--- src/rtl/fnd_controller.sv ---
// 4-digit common-anode FND driver: sequential double-dabble BCD plus digit scan.
// Optional FND_LZ_BLANK_EN blanks leading-zero digits.
module fnd_controller #(
  parameter int          SCAN_DIV = 100_000,
  parameter logic [13:0] MAX_VAL  = 14'd9999
) (
  input  logic        clk,
  input  logic        reset,
  input  logic [13:0] count,
  output logic [3:0]  fnd_com,
  output logic [7:0]  fnd_data,
  output logic        conv_busy
);

  localparam int DW = (SCAN_DIV > 2) ? $clog2(SCAN_DIV) : 1;

  typedef enum logic [1:0] {
    IDLE,
    SHIFT,
    DONE
  } state_t;

  state_t        state_q, state_d;
  logic [13:0]   samp_q, samp_d;
  logic [29:0]   sr_q, sr_d;
  logic [3:0]    it_q, it_d;
  logic [15:0]   disp_q, disp_d;
  logic          busy_q, busy_d;
  logic [DW-1:0] div_q, div_d;
  logic [1:0]    sel_q, sel_d;
  logic [3:0]    com_q, com_d;
  logic [7:0]    data_q, data_d;

  logic [13:0]   sat;
  logic [15:0]   adj;
  logic          scan_tick;
  logic [3:0]    dig;
  logic [3:0]    lz;

  function automatic logic [7:0] seg(input logic [3:0] d);
    logic [7:0] s;
    unique case (d)
      4'd0:    s = 8'hC0;
      4'd1:    s = 8'hF9;
      4'd2:    s = 8'hA4;
      4'd3:    s = 8'hB0;
      4'd4:    s = 8'h99;
      4'd5:    s = 8'h92;
      4'd6:    s = 8'h82;
      4'd7:    s = 8'hF8;
      4'd8:    s = 8'h80;
      4'd9:    s = 8'h90;
      default: s = 8'hFF;
    endcase
    return s;
  endfunction

  assign sat = (count > MAX_VAL) ? MAX_VAL : count;

  // add-3 correction on the BCD half before each shift
  always_comb begin
    adj = sr_q[29:14];
    for (int i = 0; i < 4; i++) begin
      if (sr_q[14+4*i +: 4] >= 4'd5) begin
        adj[4*i +: 4] = sr_q[14+4*i +: 4] + 4'd3;
      end
    end
  end

  always_comb begin
    state_d = state_q;
    samp_d  = samp_q;
    sr_d    = sr_q;
    it_d    = it_q;
    disp_d  = disp_q;
    busy_d  = busy_q;
    unique case (state_q)
      IDLE: begin
        if (sat != samp_q) begin
          samp_d  = sat;
          sr_d    = {16'd0, sat};
          it_d    = 4'd0;
          busy_d  = 1'b1;
          state_d = SHIFT;
        end
      end
      SHIFT: begin
        sr_d = {adj[14:0], sr_q[13:0], 1'b0};
        it_d = it_q + 4'd1;
        if (it_q == 4'd13) begin
          state_d = DONE;
        end
      end
      DONE: begin
        disp_d  = sr_q[29:14];
        busy_d  = 1'b0;
        state_d = IDLE;
      end
      default: begin
        busy_d  = 1'b0;
        state_d = IDLE;
      end
    endcase
  end

  assign scan_tick = (div_q == DW'(SCAN_DIV - 1));

  always_comb begin
    div_d = scan_tick ? '0 : div_q + 1'b1;
    sel_d = scan_tick ? sel_q + 2'd1 : sel_q;
  end

`ifdef FND_LZ_BLANK_EN
  always_comb begin
    lz[3] = (disp_q[15:12] == 4'd0);
    lz[2] = lz[3] && (disp_q[11:8] == 4'd0);
    lz[1] = lz[2] && (disp_q[7:4] == 4'd0);
    lz[0] = 1'b0;
  end
`else
  assign lz = 4'b0000;
`endif

  always_comb begin
    unique case (sel_q)
      2'd0:    dig = disp_q[3:0];
      2'd1:    dig = disp_q[7:4];
      2'd2:    dig = disp_q[11:8];
      default: dig = disp_q[15:12];
    endcase
    com_d  = ~(4'b0001 << sel_q);
    data_d = lz[sel_q] ? 8'hFF : seg(dig);
  end

  always_ff @(posedge clk or posedge reset) begin
    if (reset) begin
      state_q <= IDLE;
      samp_q  <= '0;
      sr_q    <= '0;
      it_q    <= '0;
      disp_q  <= '0;
      busy_q  <= 1'b0;
      div_q   <= '0;
      sel_q   <= '0;
      com_q   <= 4'b1111;
      data_q  <= 8'hFF;
    end else begin
      state_q <= state_d;
      samp_q  <= samp_d;
      sr_q    <= sr_d;
      it_q    <= it_d;
      disp_q  <= disp_d;
      busy_q  <= busy_d;
      div_q   <= div_d;
      sel_q   <= sel_d;
      com_q   <= com_d;
      data_q  <= data_d;
    end
  end

  assign fnd_com   = com_q;
  assign fnd_data  = data_q;
  assign conv_busy = busy_q;

endmodule

--- config.mk ---
export PLATFORM = ihp-sg13g2
export DESIGN_NAME = fnd_controller
export DESIGN_NICKNAME = d
export VERILOG_FILES = /design/src/rtl/fnd_controller.sv
export SDC_FILE = /design/constraint.sdc
export NUM_CORES = 1
export LEC_CHECK = 0
export ABC_AREA = 1
export BUFFER_PORTS_ARGS = -buffer_cell sg13g2_buf_1
export CAP_MARGIN = 15
export CORE_UTILIZATION = 50
export CTS_BUF_LIST = sg13g2_buf_2
export DETAILED_ROUTE_END_ITERATION = 6
export GPL_TIMING_DRIVEN = 1
export PLACE_DENSITY = 0.7
export SLEW_MARGIN = 10
export SYNTH_ARGS = -nofsm -noshare
export SYNTH_HDL_FRONTEND = slang
export SYNTH_SLANG_ARGS = --single-unit
--- constraint.sdc ---
create_clock -name clk -period 7.45 [get_ports clk]
set_input_delay 1.8625 -clock clk [delete_from_list [all_inputs] [get_ports clk]]
set_output_delay 1.8625 -clock clk [all_outputs]
set_load 0.005 [all_outputs]
-- Word-level counts from Yosys, hierarchy flattened
Memories as Yosys holds them, arrays and structs flattened. A register that Yosys moved wholly into a read port is not among the register bits.
Index checks and enable logic that the tools add are counted.
- add/sub/neg operators: 7
- magnitude comparators: 6
- eq/ne operators: 9
- shift operators: 1
- multiplexer cells: 19
- bitwise logic cells: 2
- reduce and logical (&&, ||, !) cells: 7
- operators by type and width (operator ; count):
    $pmux 30 s2 ; 1
    $mux 30 ; 1
    $add 17x1->17 const B ; 1
    $eq 17x17->1 const B ; 1
    $mux 17 ; 1
    $ge 4x3->1 const B ; 4
    $mux 4 ; 4
    $gt 14x14->1 const B ; 1
    $mux 14 ; 1
    $ne 14x14->1 ; 1
    $add 4x2->4 const B ; 3
    $pmux 4 s3 ; 1
    $mux 8 ; 1
    $pmux 4 s2 ; 1
    $reduce_and 2->1 ; 4
    $add 4x1->4 const B ; 1
    $eq 2x1->1 const B ; 2
    $eq 2x2->1 const B ; 2
    $eq 4x4->1 const B ; 1
    $logic_not 2->1 ; 2
    $mux 2 ; 2
    $ne 2x2->1 const B ; 2
    $not 4->4 ; 1
    $pmux 2 s2 ; 1
    other kinds (10) ; 11
- flip-flop bits (word level): 98
- memory bits (read-only): 112
- input bits: 16
- output and inout bits: 13
- logic and storage cells: 62
- memories kept: 1
- memories (memory ; words ; bits a word ; read ports ; clocked after Yosys merged registers in ; wr ports ; RTL line ; RTL):
    (no name shown) ; 16 ; 7 ; 1 ; 1 ; 0 ; 42 ; unique case (d)

-- Longest topological paths before layout
Gate-level depths: netlist (run 1).
- word-level depth: 5
- gate-level depth with buffers: 18
- depth with buffers taken out: 15

-- Least setup slack after synthesis (run 1)
No wires, ideal clock.
- path kind: input port to flip-flop
- from: input port count[8]
- to: register sr_q[0]
- setup time: 0.120 ns
- data arrival time: 2.964 ns
- data required time: 7.330 ns
- setup slack: 4.367 ns
- stages on the path: 17
- buffers on the path: 4
- path through: inv_1 -> nor2_1 -> nand2_1 -> nand2_2 -> nand2_2 -> buf_4 -> nand2_1 -> xnor2_1 -> nand2_1 -> nor2_2 -> nand3_1 -> buf_4 -> nand2_2 -> buf_8 -> buf_8 -> nand2_1 -> nand2_1
- cells in the longest elaborated chain, start to end: 5
- elaborated cells on any way between the ends: 7
- classes of those cells: order compare: 1; eq/ne: 2; mux: 3; reduce/logical: 1
- ends and longest elaborated chain (what ; RTL line ; RTL):
    start, declared ; 9 ; input logic [13:0] count,
    $gt 14x14->1 ; 58 ; assign sat = (count > MAX_VAL) ? MAX_VAL : count;
    $mux 14 * ; 58 ;
    $ne 14x14->1 ; 79 ; if (sat != samp_q) begin
    $ne 2x2->1 (no line) ; -- ;
    $reduce_and 2->1 (no line) ; -- ;
    end signal, assigned ; 150 ; sr_q <= sr_d;
    end, declared ; 25 ; logic [29:0] sr_q, sr_d;
Every way passes the cells marked *; elsewhere a longest branch is shown, timed or not. The select of a mux whose other input is x is not followed.
A chain may end at the register's enable or synchronous reset.

-- Worst setup path after layout (run 1)
- from: input port count[4]
- to: register sr_q[26]
- cells in the longest elaborated chain, start to end: 5
- ends and longest elaborated chain (what ; RTL line):
    $gt 14x14->1 ; 58
    $mux 14 * ; 58
    $ne 14x14->1 * ; 79
    $ne 2x2->1 (no line) * ; --
    $reduce_and 2->1 (no line) * ; --
Every way passes the cells marked *; elsewhere a longest branch is shown, timed or not.

==> qor_table.md, run 1 <==
| Result | Value | Unit |
|---|---|---|
| Cell-by-cell trace of the critical path | buf_1 > nor2_1 > nand2_1 > nand2_1 > nand2_2 > nand2_2 > buf_1 > nand2_1 > nand2_1 > nand2_1 > nor2_1 > nand2_1 > nor2_1 > nand3_1 > nand2_2 > buf_1 > buf_1 > buf_1 > nand2_1 > nand2_1 | - |
| Highest attainable clock frequency | 0.270 | GHz |
| Remaining antenna violation count | 0 | - |
| Buffering stage count on the worst path with inverters included | 5 | - |
| Critical register-to-register path startpoint | samp_q[11] | - |
| Final slew viol count | 0 | - |
| Clock Sinks | 97 | - |
| Wire length on Metal3 | 5400 | um |
| First-pass detailed-route iteration total | 4 | - |
| Leftover overflow at the end of global routing | 0 | - |
| Run status | complete, but fails checks | - |
| Sequential cell area | 4750 | um2 |
| Area Growth Syn to Fin | 5.08 | % |
| Crit end category | flip-flop | - |
| Register bit total from synthesis | 97 | - |
| CTS tree | built | - |
| Share of Yosys cell area claimed by the top area cell type | 54.8 | % |
| Cell depth of the worst hold path | 1 | - |
| Static leakage power | 516 | nW |
| CP top delay family | simple AND/OR/NAND/NOR gates | - |
| Cell with the most instances after synthesis | sg13g2_nand2_1 | - |
| Setup repair after global routing missed its margin | false | - |
| Maximum vdd drop | 0.00409 | V |
| Hold Violations, Final | 0 | - |
| Synth warn | 1 | - |
| Critical path startpoint category | primary input | - |
| Initial Util | 51.5 | % |
| Count of instances resized after the clock tree is built | 0 | - |
| Top post-synthesis cells by count | 163 x sg13g2_nand2_1, 97 x sg13g2_dfrbpq_1, 68 x sg13g2_inv_1 | - |
| Pwr Total | 1.54 | mW |
| Share of layout cells above drive strength 1 | 4.97 | % |
| Clock latency on the worst-skew pair | 340 | ps |
| Number of global-route vias before repair | 3792 | - |
| Hold EP | div_q[2] | - |
| Total nets after synthesis | 585 | - |
| Worst relative slew slack | 89.0 | % |
| Initial detailed-routing violation count | 189 | - |
| Critical path required time | 7680 | ps |
| Most frequently used flop master after synthesis | sg13g2_dfrbpq_1 | - |
| Mapped Avg Cell Area | 15.2 | um2 |
| Maximum buffer depth of the clock tree | 2 | - |
| Total power divided by cell area | 170 | nW/um2 |
| Clock transition at the register clock pins on the worst setup and hold paths after CTS | 80 | ps |
| Die boundary height | 167 | um |
| Pin count of the biggest net entering global routing | 17 | - |
| Routed Wire Length | 12500 | um |
| Detailed-routing wirelength on Metal2 | 6850 | um |
| CP most frequent cell | sg13g2_nand2_1 | - |
| Global-route wire length before repair | 21700 | um |
| FP Rows | 34 | - |
| WS Path Type | primary input to flip-flop | - |
| Via count | 3652 | - |
| Largest area contributor in the synthesized netlist | sg13g2_dfrbpq_1 | - |
| Diode insertion count for antenna repair | 0 | - |
| Gate Count Post-Synth | 569 | - |
| Post-route DRC | 0 | - |
| Metal4 wire length | 213 | um |
| Pins over their fanout limit | 1 | - |
| Routed wirelength normalized by instance count | 19.4 | um |
| Antenna violations before repair | 0 | - |
| Die Footprint | 27800 | um2 |
| Critical-path top delay cell | sg13g2_nand3_1 | - |
| Measured slew at the worst slew-check pin | 275 | ps |
| CTS Hold Bufs | 0 | - |
| CORE AREA | 16800 | um2 |
| I/O pin count | 29 | - |
| Reg-to-reg endpoint | sr_q[26] | - |
| Worst Skew | 13.0 | ps |
| Aggregate global-route resource usage | 6.47 | % |
| Combined area of all synthesized cells | 8670 | um2 |
| Count of max-cap constraint violations | 0 | - |
| CTS root buffer | sg13g2_buf_2 | - |
| Worst hold start | div_q[2] | - |
| Die span in x | 167 | um |
| Slowest Stage Delay on Critical Path | 240 | ps |
| Worst setup path startpoint | count[4] | - |
| Data arrival, critical path | 3930 | ps |
| Count of final setup violators | 0 | - |
| Via-per-instance ratio | 5.67 | - |
| Share of the yosys chip area belonging to registers | 54.8 | % |
| Multi-input combinational cell area | 3280 | um2 |
| Total setup buffers inserted after CTS | 0 | - |
| Count of H-tree levels built during CTS | 4 | - |
| Taps Inserted | 0 | - |
| Crit-path max FO | 8 | - |
| Fraction of the cycle the final worst path needs | 49.7 | % |
| Detailed placement HPWL | 9510 | um |
| Minimum period implied by the final worst setup slack | 3700 | ps |
| Layout net count | 647 | - |
| Cts bufs inserted | 17 | - |
| Total negative setup slack | 0 | ps |
| Count of distinct cell types in the synthesized netlist | 28 | - |
| Path depth of the worst reg2reg path | 12 | - |
| Total of buffers placed on input and output ports | 27 | - |
| Worst reg2reg setup slack | 5630 | ps |
| Violations in the final reports | fanout limit | - |
| Placed cell count | 612 | - |
| Fillers | 953 | - |
| Hold/Removal Path Class | flip-flop to flip-flop | - |
| Non-filler cells, final | 644 | - |
| Synth top area cells | sg13g2_dfrbpq_1 55%, sg13g2_nand2_1 14%, sg13g2_nor2_1 4.4% | - |
| Final weighted congestion in routability-driven placement | 0.480 | - |
-- per-stage QoR --
step                utilization, %  setup WS (ps)  instance area [um2]  hold WS [ps]
finish                        54.1           3750                 9110           294
global route                  54.1           3430                 9110           309
CTS                           54.1           3760                 9110           294
detailed placement            52.7           3410                 8880           272
global placement              52.7           3500                 8880           268
floorplan                        -           3710                 8670           258
-- layout make-up --
| cell class | instances | share of cell area, % |
|---|---|---|
| sequential | 97 | 52.1 |
| multi-input combinational | 381 | 36.0 |
| timing repair buffer | 64 | 5.10 |
| inverter | 69 | 4.14 |
| clock buffer | 17 | 1.69 |
| clock inverter | 15 | 0.896 |
| tie | 1 | 0.0796 |
-- worst register-to-register path, stage delays in order (launching register included) --
cell and delay, ps:
sg13g2_dfrbpq_1 220, sg13g2_xor2_1 110, sg13g2_nand3_1 100, sg13g2_a21oi_1 90, sg13g2_nand2_1 80, sg13g2_nor2_2 80, sg13g2_nand3_1 230, sg13g2_nand2_2 140
sg13g2_buf_1 190, sg13g2_buf_1 180, sg13g2_buf_1 190, sg13g2_nand2_1 80, sg13g2_nand2_1 40
-- where the power goes --
group,switching [mW],internal (mW)
Sequential,0.0721,0.948
Clock,0.112,0.0507
Combinational,0.206,0.156
Total,0.390,1.15
-- placed cells by master (no fill, tap or decap), drive strengths merged --
| cell | count |
|---|---|
| a21o | 1 |
| a21oi | 22 |
| a22oi | 11 |
| and2 | 1 |
| buf | 81 |
| dfrbpq | 97 |
| inv | 84 |
| mux2 | 3 |
| nand2 | 169 |
| nand2b | 7 |
| nand3 | 30 |
| nand3b | 5 |
| nand4 | 4 |
| nor2 | 55 |
| nor2b | 7 |
| nor3 | 10 |
| o21ai | 39 |
| tiehi | 1 |
| xnor2 | 12 |
| xor2 | 5 |
-- worst max path at each step --
stage / endpoint / slack, ps / cells past startpoint
4_1_cts: sr_q[26] / 3760 / 20
5_1_grt: sr_q[23] / 3430 / 20
3_5_place_dp: sr_q[26] / 3410 / 20
3_3_place_gp: sr_q[29] / 3500 / 20
6_report: sr_q[26] / 3750 / 20
2_1_floorplan: conv_busy / 3710 / 1
-- kinds of logic after synthesis --
kind of cell,count (synthesis),share of synthesized area [%]
other,1,0.0837
AOI/OAI and AO/OA,73,7.90
muxes,3,0.628
DFF,97,54.8
xor gates and xnor gates,17,2.85
and+or+nand+nor,288,26.4
buffers and inverters,90,7.34
-- state kept, by name (all words and copies together) (netlist names) --
name and flops:
fnd_com 4, state_q 2, div_q 17, sr_q 30
sel_q 2, disp_q 16, it_q 4, conv_busy 1
samp_q 14, fnd_data 7
-- metal layers --
metal	track usage, %	part of all wire (%)
Metal2	16.4	55
Metal3	10.2	43
Metal4	0	1.7
Metal5	0	0
(Power assumes the default switching activity.)
==> run 2: changes to the inputs <==
--- a/config.mk
+++ b/config.mk
@@ -12,7 +12,7 @@
 export CTS_BUF_LIST = sg13g2_buf_2
 export DETAILED_ROUTE_END_ITERATION = 6
 export GPL_TIMING_DRIVEN = 1
-export PLACE_DENSITY = 0.7
+export PLACE_DENSITY = 0.73
 export SLEW_MARGIN = 10
 export SYNTH_ARGS = -nofsm -noshare
 export SYNTH_HDL_FRONTEND = slang
==> constraint.sdc (replaced) <==
create_clock -name clk -period 3.2 [get_ports clk]
set_input_delay 0.8 -clock clk [delete_from_list [all_inputs] [get_ports clk]]
set_output_delay 0.8 -clock clk [all_outputs]
set_load 0.005 [all_outputs]
==> qor_table.md, run 2 (same netlist as run 1, synthesis figures left out) <==
| Result | Value | Unit | Change |
|---|---|---|---|
| Run status | complete, but fails checks | - | unchanged |
| Violations in the final reports | fanout limit | - | unchanged |
| Aggregate global-route resource usage | 6.55 | % | was 6.47% |
| Antenna violations before repair | 0 | - | unchanged |
| Count of final setup violators | 0 | - | unchanged |
| Worst Skew | 7.17 | ps | was 13.0 ps |
| Most frequent cells in the layout | 163 x sg13g2_nand2_1, 97 x sg13g2_dfrbpq_1, 83 x sg13g2_inv_1, 66 x sg13g2_buf_1, 52 x sg13g2_nor2_1 | - | was 163 x sg13g2_nand2_1, 97 x sg13g2_dfrbpq_1, 83 x sg13g2_inv_1, 64 x sg13g2_buf_1, 52 x sg13g2_nor2_1 |
| Highest attainable clock frequency | 0.402 | GHz |  |
| Fin area | 9130 | um2 | was 9110 um2 |
| Area after DPL | 8890 | um2 | was 8880 um2 |
| Most flops, register | sr_q | - | unchanged |
| Layout net count | 649 | - | was 647 |
| Clock Sinks | 97 | - | unchanged |
| Leftover overflow at the end of global routing | 0 | - | unchanged |
| Number of flip-flops in the largest register | 30 | - | unchanged |
| Diode insertion count for antenna repair | 0 | - | unchanged |
| Pins over their fanout limit | 1 | - | unchanged |
| Critical path startpoint category | primary input | - | unchanged |
| First-pass detailed-route iteration total | 4 | - | unchanged |
| WS Path Type | primary input to flip-flop | - | unchanged |
| Setup slack at placement | 403 | ps | was 3410 ps |
| Buffering stage count on the worst path with inverters included | 4 | - | was 5 |
| Critical path required time | 3410 | ps | was 7680 ps |
| Reg-to-reg endpoint | div_q[16] | - | was sr_q[26] |
| Cell-by-cell trace of the critical path | buf_1 > nor2_1 > nand2_1 > nand2_1 > nand2_2 > nand2_2 > buf_1 > nand2_1 > nand2_1 > nand2_1 > nor2_1 > nand2_1 > nor2_1 > nand3_1 > nand2_2 > buf_1 > buf_1 > nand2_1 > nand2_1 | - | was buf_1 > nor2_1 > nand2_1 > nand2_1 > nand2_2 > nand2_2 > buf_1 > nand2_1 > nand2_1 > nand2_1 > nor2_1 > nand2_1 > nor2_1 > nand3_1 > nand2_2 > buf_1 > buf_1 > buf_1 > nand2_1 > nand2_1 |
| Fraction of the cycle the final worst path needs | 77.8 | % |  |
| Initial Util | 51.5 | % | unchanged |
| Maximum buffer depth of the clock tree | 2 | - | unchanged |
| Area Growth Syn to Fin | 5.25 | % | was 5.08% |
| Critical-path top delay cell | sg13g2_nand3_1 | - | unchanged |
| Crit end category | flip-flop | - | unchanged |
| Crit-path max FO | 8 | - | unchanged |
| Count of H-tree levels built during CTS | 4 | - | unchanged |
| Die Footprint | 27800 | um2 | unchanged |
| Worst reg2reg setup slack | 1600 | ps | was 5630 ps |
| Critical Path End | sr_q[17] | - | was sr_q[26] |
| Global-route wire length before repair | 21900 | um | was 21700 um |
| Via count | 3690 | - | was 3652 |
| Static leakage power | 518 | nW | was 516 nW |
| Number of cells on the critical path | 19 | - | was 20 |
| Routed Wire Length | 12600 | um | was 12500 um |
| Measured slew at the worst slew-check pin | 339 | ps | was 275 ps |
| Cts bufs inserted | 17 | - | unchanged |
| Count of max-cap constraint violations | 0 | - | unchanged |
| Detailed placement HPWL | 9790 | um | was 9510 um |
| Taps Inserted | 0 | - | unchanged |
| Clock latency on the worst-skew pair | 330 | ps | was 340 ps |
| Via-per-instance ratio | 5.71 | - | was 5.67 |
| Slowest Stage Delay on Critical Path | 250 | ps | was 240 ps |
| Maximum vdd drop | 0.00660 | V | was 0.00409 V |
| Total setup buffers inserted after CTS | 0 | - | unchanged |
| Number of global-route vias before repair | 3795 | - | was 3792 |
| Die span in x | 167 | um | unchanged |
| Hold Violations, Final | 0 | - | unchanged |
| Final weighted congestion in routability-driven placement | 0.467 | - | was 0.480 |
| Worst setup path startpoint | count[5] | - | was count[4] |
| Critical register-to-register path startpoint | div_q[0] | - | was samp_q[11] |
| CTS tree | built | - | unchanged |
| CORE AREA | 16800 | um2 | unchanged |
| I/O pin count | 29 | - | unchanged |
| Fillers | 948 | - | was 953 |
| Total power divided by cell area | 394 | nW/um2 | was 170 nW/um2 |
| Initial detailed-routing violation count | 188 | - | was 189 |
| Most common cell after layout, fill and taps aside | sg13g2_nand2_1 | - | unchanged |
| Clock transition at the register clock pins on the worst setup and hold paths after CTS | 80 | ps | about the same |
| Worst relative slew slack | 86.5 | % | was 89.0% |
| Largest registers | sr_q: 30 flops, div_q: 17 flops, disp_q: 16 flops | - | unchanged |
| Routed wirelength normalized by instance count | 19.6 | um | was 19.4 um |
| Setup WS post-layout | 710 | ps | was 3750 ps |
| Remaining antenna violation count | 0 | - | unchanged |
| Share of layout cells above drive strength 1 | 4.95 | % | was 4.97% |
| Minimum period implied by the final worst setup slack | 2490 | ps |  |
| Hold/Removal Path Class | flip-flop to flip-flop | - | unchanged |
| Data arrival, critical path | 2700 | ps | was 3930 ps |
| Total negative setup slack | 0 | ps | unchanged |
| CTS root buffer | sg13g2_buf_2 | - | unchanged |
| Count of instances resized after the clock tree is built | 0 | - | unchanged |
| Post-route DRC | 0 | - | unchanged |
| FP Rows | 34 | - | unchanged |
| Pin count of the biggest net entering global routing | 17 | - | unchanged |
| CTS Hold Bufs | 0 | - | unchanged |
| Total of buffers placed on input and output ports | 27 | - | unchanged |
| Setup repair after global routing missed its margin | false | - | unchanged |
| Die boundary height | 167 | um | unchanged |
| Path depth of the worst reg2reg path | 12 | - | unchanged |
| CP top delay family | simple AND/OR/NAND/NOR gates | - | unchanged |
| Final slew viol count | 0 | - | unchanged |
| Pwr Total | 3.60 | mW | was 1.54 mW |
| CP most frequent cell | sg13g2_nand2_1 | - | unchanged |
==> run 2: cell type report <==
type | instances | area (um2) | share of cell area (%)
clock buffer | 17 | 154 | 1.69
clock inverter | 15 | 81.6 | 0.894
inverter | 69 | 377 | 4.13
multi-input combinational | 381 | 3280 | 35.9
sequential | 97 | 4750 | 52.1
tie | 1 | 7.26 | 0.0795
timing repair buffer | 66 | 479 | 5.25
==> run 2: metal layers <==
metal   track usage [%]  vias to the layer above  wire, um
Metal5                0                        -         0
Metal1                -                     1998         -
Metal3             9.91                       88      5510
Metal4            0.147                        0       556
Metal2             17.0                     1604      6570
==> run 2: worst min path at each step <==
stage                     startpoint         to  slack, ps  depth (start not counted)
after floorplan             div_q[0]   div_q[0]        260                          1
after global placement      div_q[0]   div_q[0]        270                          1
after detailed placement   div_q[13]  div_q[13]        270                          1
after CTS                  div_q[13]  div_q[13]        300                          1
after global routing       div_q[13]  div_q[13]        310                          1
final                      div_q[13]  div_q[13]        290                          1
==> run 2: per-stage QoR <==
stage	cells	util, %	hold WS, ps
2_1_floorplan	569	-	258
3_3_place_gp	614	52.8	269
3_5_place_dp	614	52.8	275
4_1_cts	646	54.2	298
5_1_grt	646	54.2	309
6_report	646	54.2	292
==> run 2: power by group <==
group	switching, mW	internal [mW]
Sequential	0.167	2.21
Clock	0.254	0.118
Combinational	0.487	0.364
Total	0.908	2.69
